`config.mk`:
```
export PLATFORM = asap7
export DESIGN_NAME = sfr_bank
export DESIGN_NICKNAME = d
export VERILOG_FILES = /design/src/rtl/sfr_bank.sv
export SDC_FILE = /design/constraint.sdc
export NUM_CORES = 1
export LEC_CHECK = 0
export BUFFER_PORTS_ARGS = -buffer_cell BUFx2_ASAP7_75t_R
export CORE_MARGIN = 1
export CORE_UTILIZATION = 45
export CORNER = BC
export CTS_CLUSTER_SIZE = 14
export DETAILED_ROUTE_END_ITERATION = 8
export GPL_TIMING_DRIVEN = 0
export PLACE_DENSITY = 0.71
export REMOVE_ABC_BUFFERS = 1
export SLEW_MARGIN = 20
export SYNTH_ARGS = -nofsm -noshare
export SYNTH_HDL_FRONTEND = slang
export SYNTH_SLANG_ARGS = --single-unit
```
`constraint.sdc`:
```
# times in ps, capacitances in fF
create_clock -name clk -period 360 [get_ports clk]
set_clock_uncertainty 15 [all_clocks]
set_input_delay 18 -clock clk [delete_from_list [all_inputs] [get_ports clk]]
set_output_delay 18 -clock clk [all_outputs]
set_load 1 [all_outputs]
```
`src/rtl/sfr_bank.sv`:
```
// Byte-strobed special function register bank with one-cycle registered
// read/write responses, out-of-range error flagging and a saturating error count.
module sfr_bank #(
    parameter int                    ADDR_WIDTH  = 8,
    parameter int                    DATA_WIDTH  = 32,
    parameter int                    NUM_REGS    = 16,
    parameter logic [DATA_WIDTH-1:0] RESET_VALUE = '0
) (
    input  logic                    clk,
    input  logic                    reset,
    input  logic [ADDR_WIDTH-1:0]   address,
    input  logic [DATA_WIDTH-1:0]   write_data,
    input  logic [DATA_WIDTH/8-1:0] wstrb,
    input  logic                    we,
    input  logic                    re,
    output logic [DATA_WIDTH-1:0]   read_data,
    output logic                    read_valid,
    output logic                    write_ack,
    output logic                    resp_err,
    output logic [7:0]              err_count
);

    localparam int NB = DATA_WIDTH / 8;
    localparam int IW = (NUM_REGS > 1) ? $clog2(NUM_REGS) : 1;

    logic [DATA_WIDTH-1:0] r_regs [NUM_REGS];
    logic [DATA_WIDTH-1:0] r_read_data;
    logic                  r_read_valid;
    logic                  r_write_ack;
    logic                  r_resp_err;
    logic [7:0]            r_err_count;

    logic                  w_in_range;
    logic [IW-1:0]         w_idx;
    logic [DATA_WIDTH-1:0] w_rd_word;
    logic                  w_rd_err;
    logic                  w_wr_err;
    logic [8:0]            w_err_sum;
    logic [7:0]            w_err_next;

    // Extra top bit lets NUM_REGS == 2**ADDR_WIDTH compare correctly.
    assign w_in_range = {1'b0, address} < (ADDR_WIDTH + 1)'(NUM_REGS);
    assign w_idx      = address[IW-1:0];
    assign w_rd_word  = w_in_range ? r_regs[w_idx] : '0;
    assign w_rd_err   = re & ~w_in_range;
    assign w_wr_err   = we & ~w_in_range;
    assign w_err_sum  = {1'b0, r_err_count} + 9'(w_rd_err) + 9'(w_wr_err);
    assign w_err_next = w_err_sum[8] ? 8'hFF : w_err_sum[7:0];

    always_ff @(posedge clk) begin
        if (reset) begin
            for (int k = 0; k < NUM_REGS; k++) begin
                r_regs[k] <= RESET_VALUE;
            end
            r_read_data  <= '0;
            r_read_valid <= 1'b0;
            r_write_ack  <= 1'b0;
            r_resp_err   <= 1'b0;
            r_err_count  <= 8'd0;
        end else begin
            r_read_valid <= re;
            r_write_ack  <= we;
            r_resp_err   <= w_rd_err | w_wr_err;
            r_err_count  <= w_err_next;
            if (re) begin
                r_read_data <= w_rd_word;
            end
            for (int i = 0; i < NB; i++) begin
                if (we && w_in_range && wstrb[i]) begin
                    r_regs[w_idx][8*i +: 8] <= write_data[8*i +: 8];
                end
            end
        end
    end

    // A response whose output cycle coincides with reset is squashed.
    assign read_valid = r_read_valid & ~reset;
    assign write_ack  = r_write_ack & ~reset;
    assign resp_err   = r_resp_err & ~reset;
    assign read_data  = r_read_data;
    assign err_count  = r_err_count;

endmodule

```
Word-level counts from Yosys, hierarchy flattened
Memory sizes are Yosys's and may differ from the RTL's.
Index checks and enable logic that the tools add are counted.
{"block": "op_classes", "addsub": 2, "n_lt_le_gt_ge": 1, "mux": 19, "bitwise": 8, "n_reduce_logical": 6}
{"cell": "2-to-1 mux 32 bit", "n": 2}
{"cell": "OR reduction 32 bit", "n": 1}
{"cell": "2-to-1 mux 1 bit", "n": 14}
{"cell": "adder 8 x 1 -> 9 bit", "n": 1}
{"cell": "adder 9 x 1 -> 9 bit", "n": 1}
{"cell": "less-than comparator 8 x 5 -> 1 bit, second input constant", "n": 1}
{"cell": "2-to-1 mux 4 bit", "n": 2}
{"cell": "2-to-1 mux 8 bit", "n": 1}
{"cell": "bitwise AND 1 bit", "n": 5}
{"cell": "logical AND 1 bit", "n": 5}
{"cell": "inverter 1 bit", "n": 2}
{"cell": "OR 1 bit", "n": 1}
{"block": "word_totals", "regBits": 43, "mem_bits_rw": 512, "in_bits": 48, "out_inout_bits": 43, "wordCells": 42, "memories": 1}
{"memory": "r_regs", "words": 16, "width": 32, "rd": 1, "rd_clocked_by_memory_dff": 0, "write_ports": 16, "line_no": "26", "text": "logic [DATA_WIDTH-1:0] r_regs [NUM_REGS];"}

Depth between registers and ports, before layout
Gate-level depths: netlist of the first run.
{"block": "depth", "ltp_word": 8, "ltp_mapped": 9, "depth_no_buf": 7}

Worst setup path before layout of the first run
Ideal clock, no wire load.
{"block": "synth_path", "kind": "in2reg", "startpoint": "in address[5]", "endpoint": "reg r_err_count[0], in the netlist err_count[0]", "setup_time_ps": 13.9, "arrival_ps": 225.1, "required_time_ps": 331.1, "path_slack_ps": 105.9, "stages": 9, "n_path_buf": 2, "path_cell_list": "OR4x1 > BUFx2 > AND2x2 > FAx1 > OR4x1 > OR3x1 > OR3x1 > BUFx2 > AOI21x1"}
{"block": "synth_between", "elab_chain_cells": 6, "word_cells_on_any_way": 7, "cone_classes": "add/sub (2); order compare (1); mux (1); bitwise (3)"}
{"item": "start, declared", "line_no": "11", "text": "input logic [ADDR_WIDTH-1:0] address,"}
{"item": "less-than comparator 8 x 5 -> 1 bit (*)", "line_no": "42", "text": "assign w_in_range = {1'b0, address} < (ADDR_WIDTH + 1)'(NUM_REGS);"}
{"item": "inverter 1 bit (*)", "line_no": "45, 46"}
{"item": "bitwise AND 1 bit", "line_no": "45", "text": "assign w_rd_err = re & ~w_in_range;"}
{"item": "adder 8 x 1 -> 9 bit", "line_no": "47", "text": "assign w_err_sum = {1'b0, r_err_count} + 9'(w_rd_err) + 9'(w_wr_err);"}
{"item": "adder 9 x 1 -> 9 bit (*)", "line_no": "47"}
{"item": "2-to-1 mux 8 bit (*)", "line_no": "48", "text": "assign w_err_next = w_err_sum[8] ? 8'hFF : w_err_sum[7:0];"}
{"item": "end signal, assigned", "line_no": "64", "text": "r_err_count <= w_err_next;"}
{"item": "end, declared", "line_no": "31", "text": "logic [7:0] r_err_count;"}
Mark *: on every way between the ends. The rest lies on a longest branch, timed or not.
A chain may end at the register's enable or synchronous reset.

==> impl_metrics.yaml, run 1 <==
clock_network:
  clkSlewWorstSetupHoldPaths_ps: 12
  numCtsBuffers: 45
  clk_latency_ps: 76
  cts-root-buf: "BUFx8"
  htreeDepth: 2
  cts_setup_buffers: 0
  cts_tree: "built"
  clockBufferDepth: 3
  cts_num_sinks: 555
critical_path:
  worstSetupStartpointType: "input pin"
  crit_chain: "BUFx8 -> BUFx16f -> NAND3x1 -> OR5x1 -> OAI21x1 -> BUFx2 -> OA21x2 -> BUFx2"
  cp.arrival_ps: 434
  path_class: "in -> reg"
  crit_fanout: 103
  max_stage_delay_ps: 121
  cpLargestDelayFamily: "simple AND/OR/NAND/NOR gates"
  cp_num_buf_inv: 4
  critical_path_required_ps: 408
  critPathSlowestCell: "NAND3x1"
  cp_common_cell: "BUFx2"
  endpoint_kind: "flop"
placement:
  hpwl_um: 5470
  place.gp.congestion: 0.551
  io_buffer_count: 90
  place_area_um2: 396
  dp_cells: 3153
job:
  drv_cap: 0
logic_synthesis:
  synth.top_cells.by_area: "DFFHQNx1 41%, OA211x2 19%, AO21x1 8.5%"
  ys_ff_latch: 555
  yosys.area.top_type_share_pct: 40.9
  async_flop_share_pct: 0
  synth.avg_cell_area_um2: 0.129
  syn_inst: 3078
  synth_warnings: 1
  yosysUniqueCellTypes: 29
  netlist_area_um2: 396
  dominantRegCellSynth: "DFFHQNx1"
  ys_seq_area_share_pct: 40.9
  yosysTopAreaCell: "DFFHQNx1"
sta:
  relSlewSlack_pct: 20.7
  finalSetupViolCount: 37
  fin_crit_sh_pct: 107
  period_needed_ps: 387
  rsz0062_at_grt: "no"
  fin_ws_ps: -26.8
  finalMaxSlewViolations: 0
  tightestPinTransition_ps: 254
  clock.fmax_mhz: 2590
  hold_viol: 0
drt:
  dr.pass1.iters: 5
  wirelength_um: 9390
  postRouteAntennaNets: 0
  via_count: 30036
  drc: 0
  drt-initial-drc-count: 921
  via_per_inst: 8.84
  wire_per_inst_um: 2.76
global_route:
  grt_pass1_wl_um: 14200
  grt_overflow: 0
  grt_start_max_net_pins: 104
  grt_usage_pct: 10.8
  grt_pass1_vias: 26992
finish:
  antenna_cells: 0
  register_area_um2: 162
  n_fill_cell: 4070
  drive_gt1_share_pct: 40.7
  syn_to_final_growth_pct: 7.54
  multi_input_area_um2: 189
  final_cell_area_um2: 425
  utilization_pct: 48.8
  layoutNonFillerInstCount: 3399
  fin_nets: 3176
status:
  violations: "setup timing"
  status: "complete, but fails checks"
floorplan:
  die_w_um: 31.6
  start_util_pct: 45.4
  dieArea_um2: 1000
  io_pins: 91
  die_h_um: 31.6
  rows: 109
  core_um2: 871
pwr:
  power_density_nw_per_um2: 11200
  p_leak_nw: 299
  power.total_mw: 4.76
  vdd_drop_max_mv: 5.18
min_path:
  hold_path_class: "in -> reg"
==> cell families (layout without fill, tap and decap cells) <==
logic type / count (synthesis) / in the layout / synth area share (%)
compound gates: 1388 / 1388 / 38.6
buf+inv: 761 / 808 / 11.5
flops: 555 / 555 / 40.9
simple gates: 370 / 371 / 8.82
xor+xnor: 3 / 3 / 0.122
fa+ha+maj: 1 / 1 / 0.0516
==> layout make-up <==
class,instances,area share (%)
clock buffers,46,3.32
inverters,434,4.48
multi-input cells,1763,44.4
flip-flops and latches,555,38.0
well taps,273,1.87
repair buffers,328,7.87
==> synth_stat cells, types with 3 or more instances <==
library cell / count
OR5x1: 10
XNOR2x2: 3
DFFHQNx1: 555
AND3x1: 5
AO21x1: 385
INVx1: 434
AOI21x1: 7
NOR2x1: 21
AO32x1: 29
OAI21x1: 66
AO31x2: 3
AND2x2: 8
NAND3x1: 4
OA33x2: 64
OAI22x1: 64
BUFx6f: 15
NOR2x2: 32
OR2x2: 9
NAND2x1: 265
BUFx2: 266
OR4x1: 4
OR3x1: 11
BUFx12f: 4
OA21x2: 130
OA211x2: 640
BUFx3: 41
==> placed cells by master (no fill, tap or decap), types with 9 or more instances in the layout <==
cell type / count
OAI22x1: 64
NOR2x1: 21
AO32x1: 29
AO21x1: 385
OR3x1: 10
INVx1: 432
OR2x2: 9
NAND2x1: 265
BUFx2: 282
OA21x2: 130
OA33x2: 64
OA211x2: 640
OAI21x1: 66
BUFx16f: 74
NOR2x2: 32
DFFHQNx1: 555
==> per-stage QoR <==
stage                     hold slack (ps)  TNS (ps)  setup WS [ps]
after floorplan                     -2.27   -121560           -315
after global placement               23.2   -805686          -1677
final                                2.20      -372          -26.8
after global routing                 2.31         0           2.62
after detailed placement             24.3     -2802          -63.5
after CTS                           0.821         0           8.53
==> power by group <==
part           internal [mW]  total, mW  switching (mW)
Sequential              2.34       2.35         0.00407
Combinational          0.190      0.445           0.255
Clock                   1.11       1.97           0.855
Total                   3.65       4.76            1.11
==> layer usage <==
| metal | wire length [µm] | part of all wire, % | track usage [%] |
|---|---|---|---|
| M7 | 0 | 0 | 0 |
| M6 | 0 | 0 | 0 |
| M5 | 188 | 2.0 | 1.80 |
| M2 | 3320 | 35 | 25.8 |
| M3 | 4670 | 50 | 22.7 |
| M4 | 1210 | 13 | 2.19 |
==> path summary, 6_finish.rpt <==
check / from / endpoint / slack [ps] / cells after the start
worst max register to register: err_count[0]$_SDFF_PP0_ / err_count[0]$_SDFF_PP0_ / 131 / 6
worst min-delay path: address[2] / read_data[12]$_SDFFE_PP0P_ / 2 / 4
worst max-delay path: address[1] / r_regs[15][3]$_SDFFCE_PN0P_ / -27 / 8
worst min register to register: err_count[7]$_SDFF_PP0_ / err_count[6]$_SDFF_PP0_ / 24 / 1
==> repair_timing <==
| action | 4_1_cts | 5_1_grt |
|---|---|---|
| hold endpoints to repair | 522 | 0 |
| gates resized for setup | 0 | 3 |
| hold buffers | 195 | 0 |
| endpoints found under the setup margin | 0 | 65 |
==> state kept, by name, summed over array words and instances (netlist names) <==
signal	flops
r_regs	512
read_data	32
err_count	8
r_read_valid	1
r_resp_err	1
r_write_ack	1
==> worst min-delay path, delay by kind of cell <==
family	cells	cell delay, ps
buffers and inverters	1	16
and+or+nand+nor	1	22
AOI/OAI and AO/OA	2	47
(Power assumes the default switching activity.)
==> run 2: changes to the inputs <==
--- a/config.mk
+++ b/config.mk
@@ -6,6 +6,7 @@
 export NUM_CORES = 1
 export LEC_CHECK = 0
 export BUFFER_PORTS_ARGS = -buffer_cell BUFx2_ASAP7_75t_R
+export CORE_ASPECT_RATIO = 0.7
 export CORE_MARGIN = 1
 export CORE_UTILIZATION = 45
 export CORNER = BC
==> impl_metrics.yaml, run 2 (same netlist as run 1, synthesis figures left out) <==
status:
  status: "complete, but fails checks"
  violations: "setup timing"
critical_path:
  r2r-start: "err_count[0]$_SDFF_PP0_"
  cp.arrival_ps: 418
  cpLargestDelayFamily: "buffers and inverters"
  critical_path_required_ps: 411
  crit_chain: "BUFx2 -> BUFx2 -> BUFx2 -> BUFx6f -> BUFx16f -> BUFx16f -> OR5x2 -> BUFx16f -> BUFx16f -> BUFx16f -> OA211x2 -> AO21x1 -> BUFx2"
  cp_num_buf_inv: 10
  crit_fanout: 49
  rrSetupSlack_ps: 83
  reg2reg_to: "err_count[2]$_SDFF_PP0_"
  worstSetupStartpointType: "input pin"
  reg2reg_depth: 7
  critPathSlowestCell: "OR5x2"
  endpoint_kind: "flop"
  path_class: "in -> reg"
  cp_common_cell: "BUFx16f"
  max_stage_delay_ps: 72
finish:
  layoutNonFillerInstCount: 3365
  final_cell_area_um2: 426
  largest_reg_flops: 512
  top_register: "r_regs"
  fin_nets: 3184
  antenna_cells: 0
  register_area_um2: 162
  drive_gt1_share_pct: 41.2
  multi_input_area_um2: 189
  layout_common_cells: "640 x OA211x2, 555 x DFFHQNx1, 432 x INVx1"
  syn_to_final_growth_pct: 7.60
  layout_commonest_cell: "OA211x2"
  n_fill_cell: 4036
sta:
  relSlewSlack_pct: 15.9
  clock.fmax_mhz: 2720
  fin_crit_sh_pct: 102
  fin_ws_ps: -7.02
  finalMaxSlewViolations: 0
  finalSetupViolCount: 7
  period_needed_ps: 367
  tightestPinTransition_ps: 269
  setup_tns_ps: -29.0
  hold_viol: 0
job:
  drv_cap: 0
drt:
  dr.pass1.iters: 4
  drc: 0
  wire_per_inst_um: 2.82
  via_count: 30243
  wirelength_um: 9500
  postRouteAntennaNets: 0
  drt-initial-drc-count: 1020
  via_per_inst: 8.99
floorplan:
  start_util_pct: 45.5
  rows: 91
  die_w_um: 37.4
  io_pins: 91
  dieArea_um2: 1000
  core_um2: 869
  die_h_um: 26.8
placement:
  dp_cells: 3105
  place_area_um2: 394
  hpwl_um: 5580
  place.gp.congestion: 0.550
  io_buffer_count: 90
clock_network:
  cts-root-buf: "BUFx8"
  cts_num_sinks: 555
  cts_tree: "built"
  clkSlewWorstSetupHoldPaths_ps: 12
  numCtsBuffers: 45
  clockBufferDepth: 3
  clk_latency_ps: 76
  htreeDepth: 2
global_route:
  grt_pass1_vias: 26531
  grt_pass1_wl_um: 14400
  grt_start_max_net_pins: 103
  grt_usage_pct: 10.9
  grt_overflow: 0
min_path:
  hold_path_class: "in -> reg"
  min_path_cells: 7
  hold_end: "r_read_valid$_SDFF_PP0_"
  min_from: "re"
pwr:
  vdd_drop_max_mv: 4.97
  power_density_nw_per_um2: 11400
  p_leak_nw: 301
  power.total_mw: 4.84
-- run 2: repair_timing --
item | in CTS | in global routing
endpoints found under the hold margin | 521 | 1
setup buffers | 0 | 8
pin swaps | 0 | 7
hold buffers | 193 | 1
gates resized for setup | 3 | 8
setup endpoints to repair | 29 | 145
cloned | 0 | 3
-- run 2: how the worst max path moves through the flow --
stage	startpoint	end	slack [ps]	depth (start not counted)
after detailed placement	address[1]	r_regs[3][0]$_SDFFCE_PN0P_	-86	7
after global placement	reset	r_regs[4][26]$_SDFFCE_PN0P_	-1637	4
after floorplan	reset	read_data[0]$_SDFFE_PP0P_	-315	4
final	reset	r_regs[4][12]$_SDFFCE_PN0P_	-7	13
after global routing	address[1]	r_regs[15][6]$_SDFFCE_PN0P_	-14	8
after CTS	address[1]	r_regs[3][7]$_SDFFCE_PN0P_	3	7
-- run 2: final cells by class --
type / instances / area share [%]
clock inverter: 1 / 0.0343
timing repair buffer: 335 / 7.94
multi-input combinational: 1764 / 44.5
clock buffer: 48 / 3.47
sequential: 555 / 38.0
tap: 228 / 1.56
inverter: 434 / 4.47
-- run 2: metrics by stage --
| step | utilization, % | setup slack (ps) | hold WS, ps |
|---|---|---|---|
| 6_report | 49.0 | -7.02 | 7.10 |
| 5_1_grt | 49.0 | -14.1 | 3.29 |
| 4_1_cts | 48.7 | 3.37 | 1.22 |
| 3_5_place_dp | 45.3 | -85.9 | 24.2 |
| 3_3_place_gp | 44.0 | -1637 | 22.9 |
| 2_1_floorplan | - | -315 | -2.27 |
-- run 2: worst register-to-register path: cells and delay by family (launching register included) --
family	cells	stage delay [ps]
AOI/OAI and AO/OA	1	23
adders and majority gates	1	29
buffers and inverters	2	32
DFF	1	34
and+or+nand+nor	3	132
-- run 2: report_power, final --
| group | switching (mW) | internal (mW) |
|---|---|---|
| registers | 0.00417 | 2.34 |
| logic | 0.258 | 0.192 |
| clock network | 0.874 | 1.17 |
| total | 1.14 | 3.70 |
-- run 2: routing by layer --
metal  wire, µm  vias up  track usage [%]
M7            0        -                0
M6            7        0                0
M5          180        6             1.56
M4         1340      193             2.55
M3         4450     2583             21.3
M2         3530    16468             27.8
M1            -    10993                -
==> run 3: changes to the inputs <==
--- a/config.mk
+++ b/config.mk
@@ -15,6 +15,7 @@
 export GPL_TIMING_DRIVEN = 0
 export PLACE_DENSITY = 0.71
 export REMOVE_ABC_BUFFERS = 1
+export SETUP_SLACK_MARGIN = 50.0
 export SLEW_MARGIN = 20
 export SYNTH_ARGS = -nofsm -noshare
 export SYNTH_HDL_FRONTEND = slang
==> impl_metrics.yaml, run 3 (same netlist as run 1, synthesis figures left out) <==
finish:
  layout_commonest_cell: "OA211x2"
  antenna_cells: 0
  top_register: "r_regs"
  layoutNonFillerInstCount: 3456
  layout_common_cells: "640 x OA211x2, 555 x DFFHQNx1, 432 x INVx1"
  largest_reg_flops: 512
  syn_to_final_growth_pct: 9.62
  fin_nets: 3275
  drive_gt1_share_pct: 43.1
sta:
  finalMaxSlewViolations: 0
  period_needed_ps: 397
  rsz0062_at_grt: "yes"
  fin_crit_sh_pct: 110
  hold_viol: 0
  clock.fmax_mhz: 2520
  fin_ws_ps: -37.2
  relSlewSlack_pct: 9.45
  hold_ws_ps: 7.12
  finalSetupViolCount: 39
  tightestPinTransition_ps: 290
  setup_tns_ps: -1111
drt:
  drc: 0
  dr.pass1.iters: 5
  drt-initial-drc-count: 996
  wl_m3_um: 4570
  route.m4.wl_um: 1430
  route.layer.m2.wl_um: 3610
  via_count: 30826
  wire_per_inst_um: 2.84
  wirelength_um: 9810
  postRouteAntennaNets: 0
  via_per_inst: 8.92
critical_path:
  crit_fanout: 100
  cpLargestDelayFamily: "buffers and inverters"
  reg2reg_to: "err_count[2]$_SDFF_PP0_"
  path_class: "in -> reg"
  cp_num_buf_inv: 5
  max_stage_delay_ps: 55
  reg2reg_depth: 9
  endpoint_kind: "flop"
  cp.arrival_ps: 448
  rrSetupSlack_ps: 60
  cp_common_cell: "BUFx16f"
  worstSetupStartpointType: "input pin"
  critical_path_required_ps: 410
  r2r-start: "err_count[0]$_SDFF_PP0_"
  crit_chain: "BUFx8 -> BUFx16f -> BUFx16f -> BUFx16f -> NAND3x2 -> OR5x2 -> BUFx6f -> OAI21x1 -> OA21x2"
  critPathSlowestCell: "NAND3x2"
floorplan:
  io_pins: 91
  die_h_um: 26.8
  rows: 91
  start_util_pct: 45.5
  die_w_um: 37.4
  core_um2: 869
  dieArea_um2: 1000
status:
  status: "complete, but fails checks"
  violations: "setup timing"
placement:
  hpwl_um: 5580
  place.gp.congestion: 0.550
  io_buffer_count: 90
  dp_cells: 3105
  pre_cts_ws_ps: -85.9
clock_network:
  cts_num_sinks: 555
  numCtsBuffers: 45
  cts_tree: "built"
  htreeDepth: 2
  clockBufferDepth: 3
  cts-root-buf: "BUFx8"
  clkSlewWorstSetupHoldPaths_ps: 11
  clk_latency_ps: 76
global_route:
  grt_overflow: 0
  grt_usage_pct: 11.1
  grt_pass1_vias: 26978
  grt_pass1_wl_um: 14600
  grt_start_max_net_pins: 103
pwr:
  vdd_drop_max_mv: 4.98
  p_leak_nw: 310
  power_density_nw_per_um2: 11200
min_path:
  min_path_cells: 5
  min_from: "wstrb[0]"
  hold_end: "r_regs[7][1]$_SDFFCE_PN0P_"
  hold_path_class: "in -> reg"
job:
  drv_cap: 0
run 3: cell types whose count changed in the layout (fill, tap and decap cells not counted), moves of 2 or more:
cell,change
BUFx2,+77
BUFx3,+6
BUFx8,+4
NAND3x1,-3
NAND3x2,+3
BUFx6f,+2
OR3x1,-2
OR3x2,+2
OR5x1,-2
OR5x2,+2
run 3: power breakdown:
| group | total, mW | switching (mW) | internal [mW] |
|---|---|---|---|
| clock | 2.04 | 0.875 | 1.17 |
| combinational | 0.465 | 0.265 | 0.199 |
| sequential | 2.35 | 0.00418 | 2.34 |
| total | 4.85 | 1.14 | 3.71 |
run 3: area by class of cell:
type | count | area (µm²)
Multi-Input combinational cell | 1766 | 190
Fill cell | 4020 | 435
Timing Repair Buffer | 424 | 40.9
Tap cell | 228 | 6.65
Sequential cell | 555 | 162
Inverter | 434 | 19.1
Clock buffer | 48 | 14.8
Clock inverter | 1 | 0.146
run 3: worst max-delay path by stage:
stage	cells past startpoint	slack, ps	startpoint	to
3_5_place_dp	7	-86	address[1]	r_regs[3][0]$_SDFFCE_PN0P_
5_1_grt	12	50	reset	r_regs[2][18]$_SDFFCE_PN0P_
2_1_floorplan	4	-315	reset	read_data[0]$_SDFFE_PP0P_
6_report	9	-37	address[1]	r_regs[15][5]$_SDFFCE_PN0P_
4_1_cts	7	29	address[1]	r_regs[3][7]$_SDFFCE_PN0P_
3_3_place_gp	4	-1637	reset	r_regs[4][26]$_SDFFCE_PN0P_
run 3: what timing repair did:
| item | in CTS | in global routing |
|---|---|---|
| hold endpoints to repair | 521 | 0 |
| endpoints found under the setup margin | 144 | 316 |
| pin swaps | 2 | 36 |
| setup buffers | 1 | 15 |
| gates cloned | 0 | 9 |
| resized for setup | 9 | 15 |
| hold buffers | 271 | 0 |
run 3: worst reg2reg max path: stages (launching register included):
cell and delay [ps]:
DFFHQNx1 34, INVx1 15, FAx1 30, OR4x1 46, OR3x1 38, OR3x1 48, AOI21x1 23, BUFx2 17
BUFx2 12, BUFx2 12
run 3: routing by layer:
layer | part of all wire (%) | GRT usage [%]
M2 | 37 | 28.2
M3 | 47 | 21.8
M4 | 15 | 2.66
M5 | 2.1 | 1.66
M6 | 0 | 0
M7 | 0 | 0
run 3: stage by stage:
| stage | power [mW] | util (%) | cell area (µm²) |
|---|---|---|---|
| after floorplan | 2.61 | - | 369 |
| after global placement | 3.03 | 44.0 | 382 |
| after detailed placement | 2.80 | 45.3 | 394 |
| after CTS | 4.83 | 49.3 | 429 |
| after global routing | 4.94 | 49.9 | 434 |
| final | 4.85 | 49.9 | 434 |
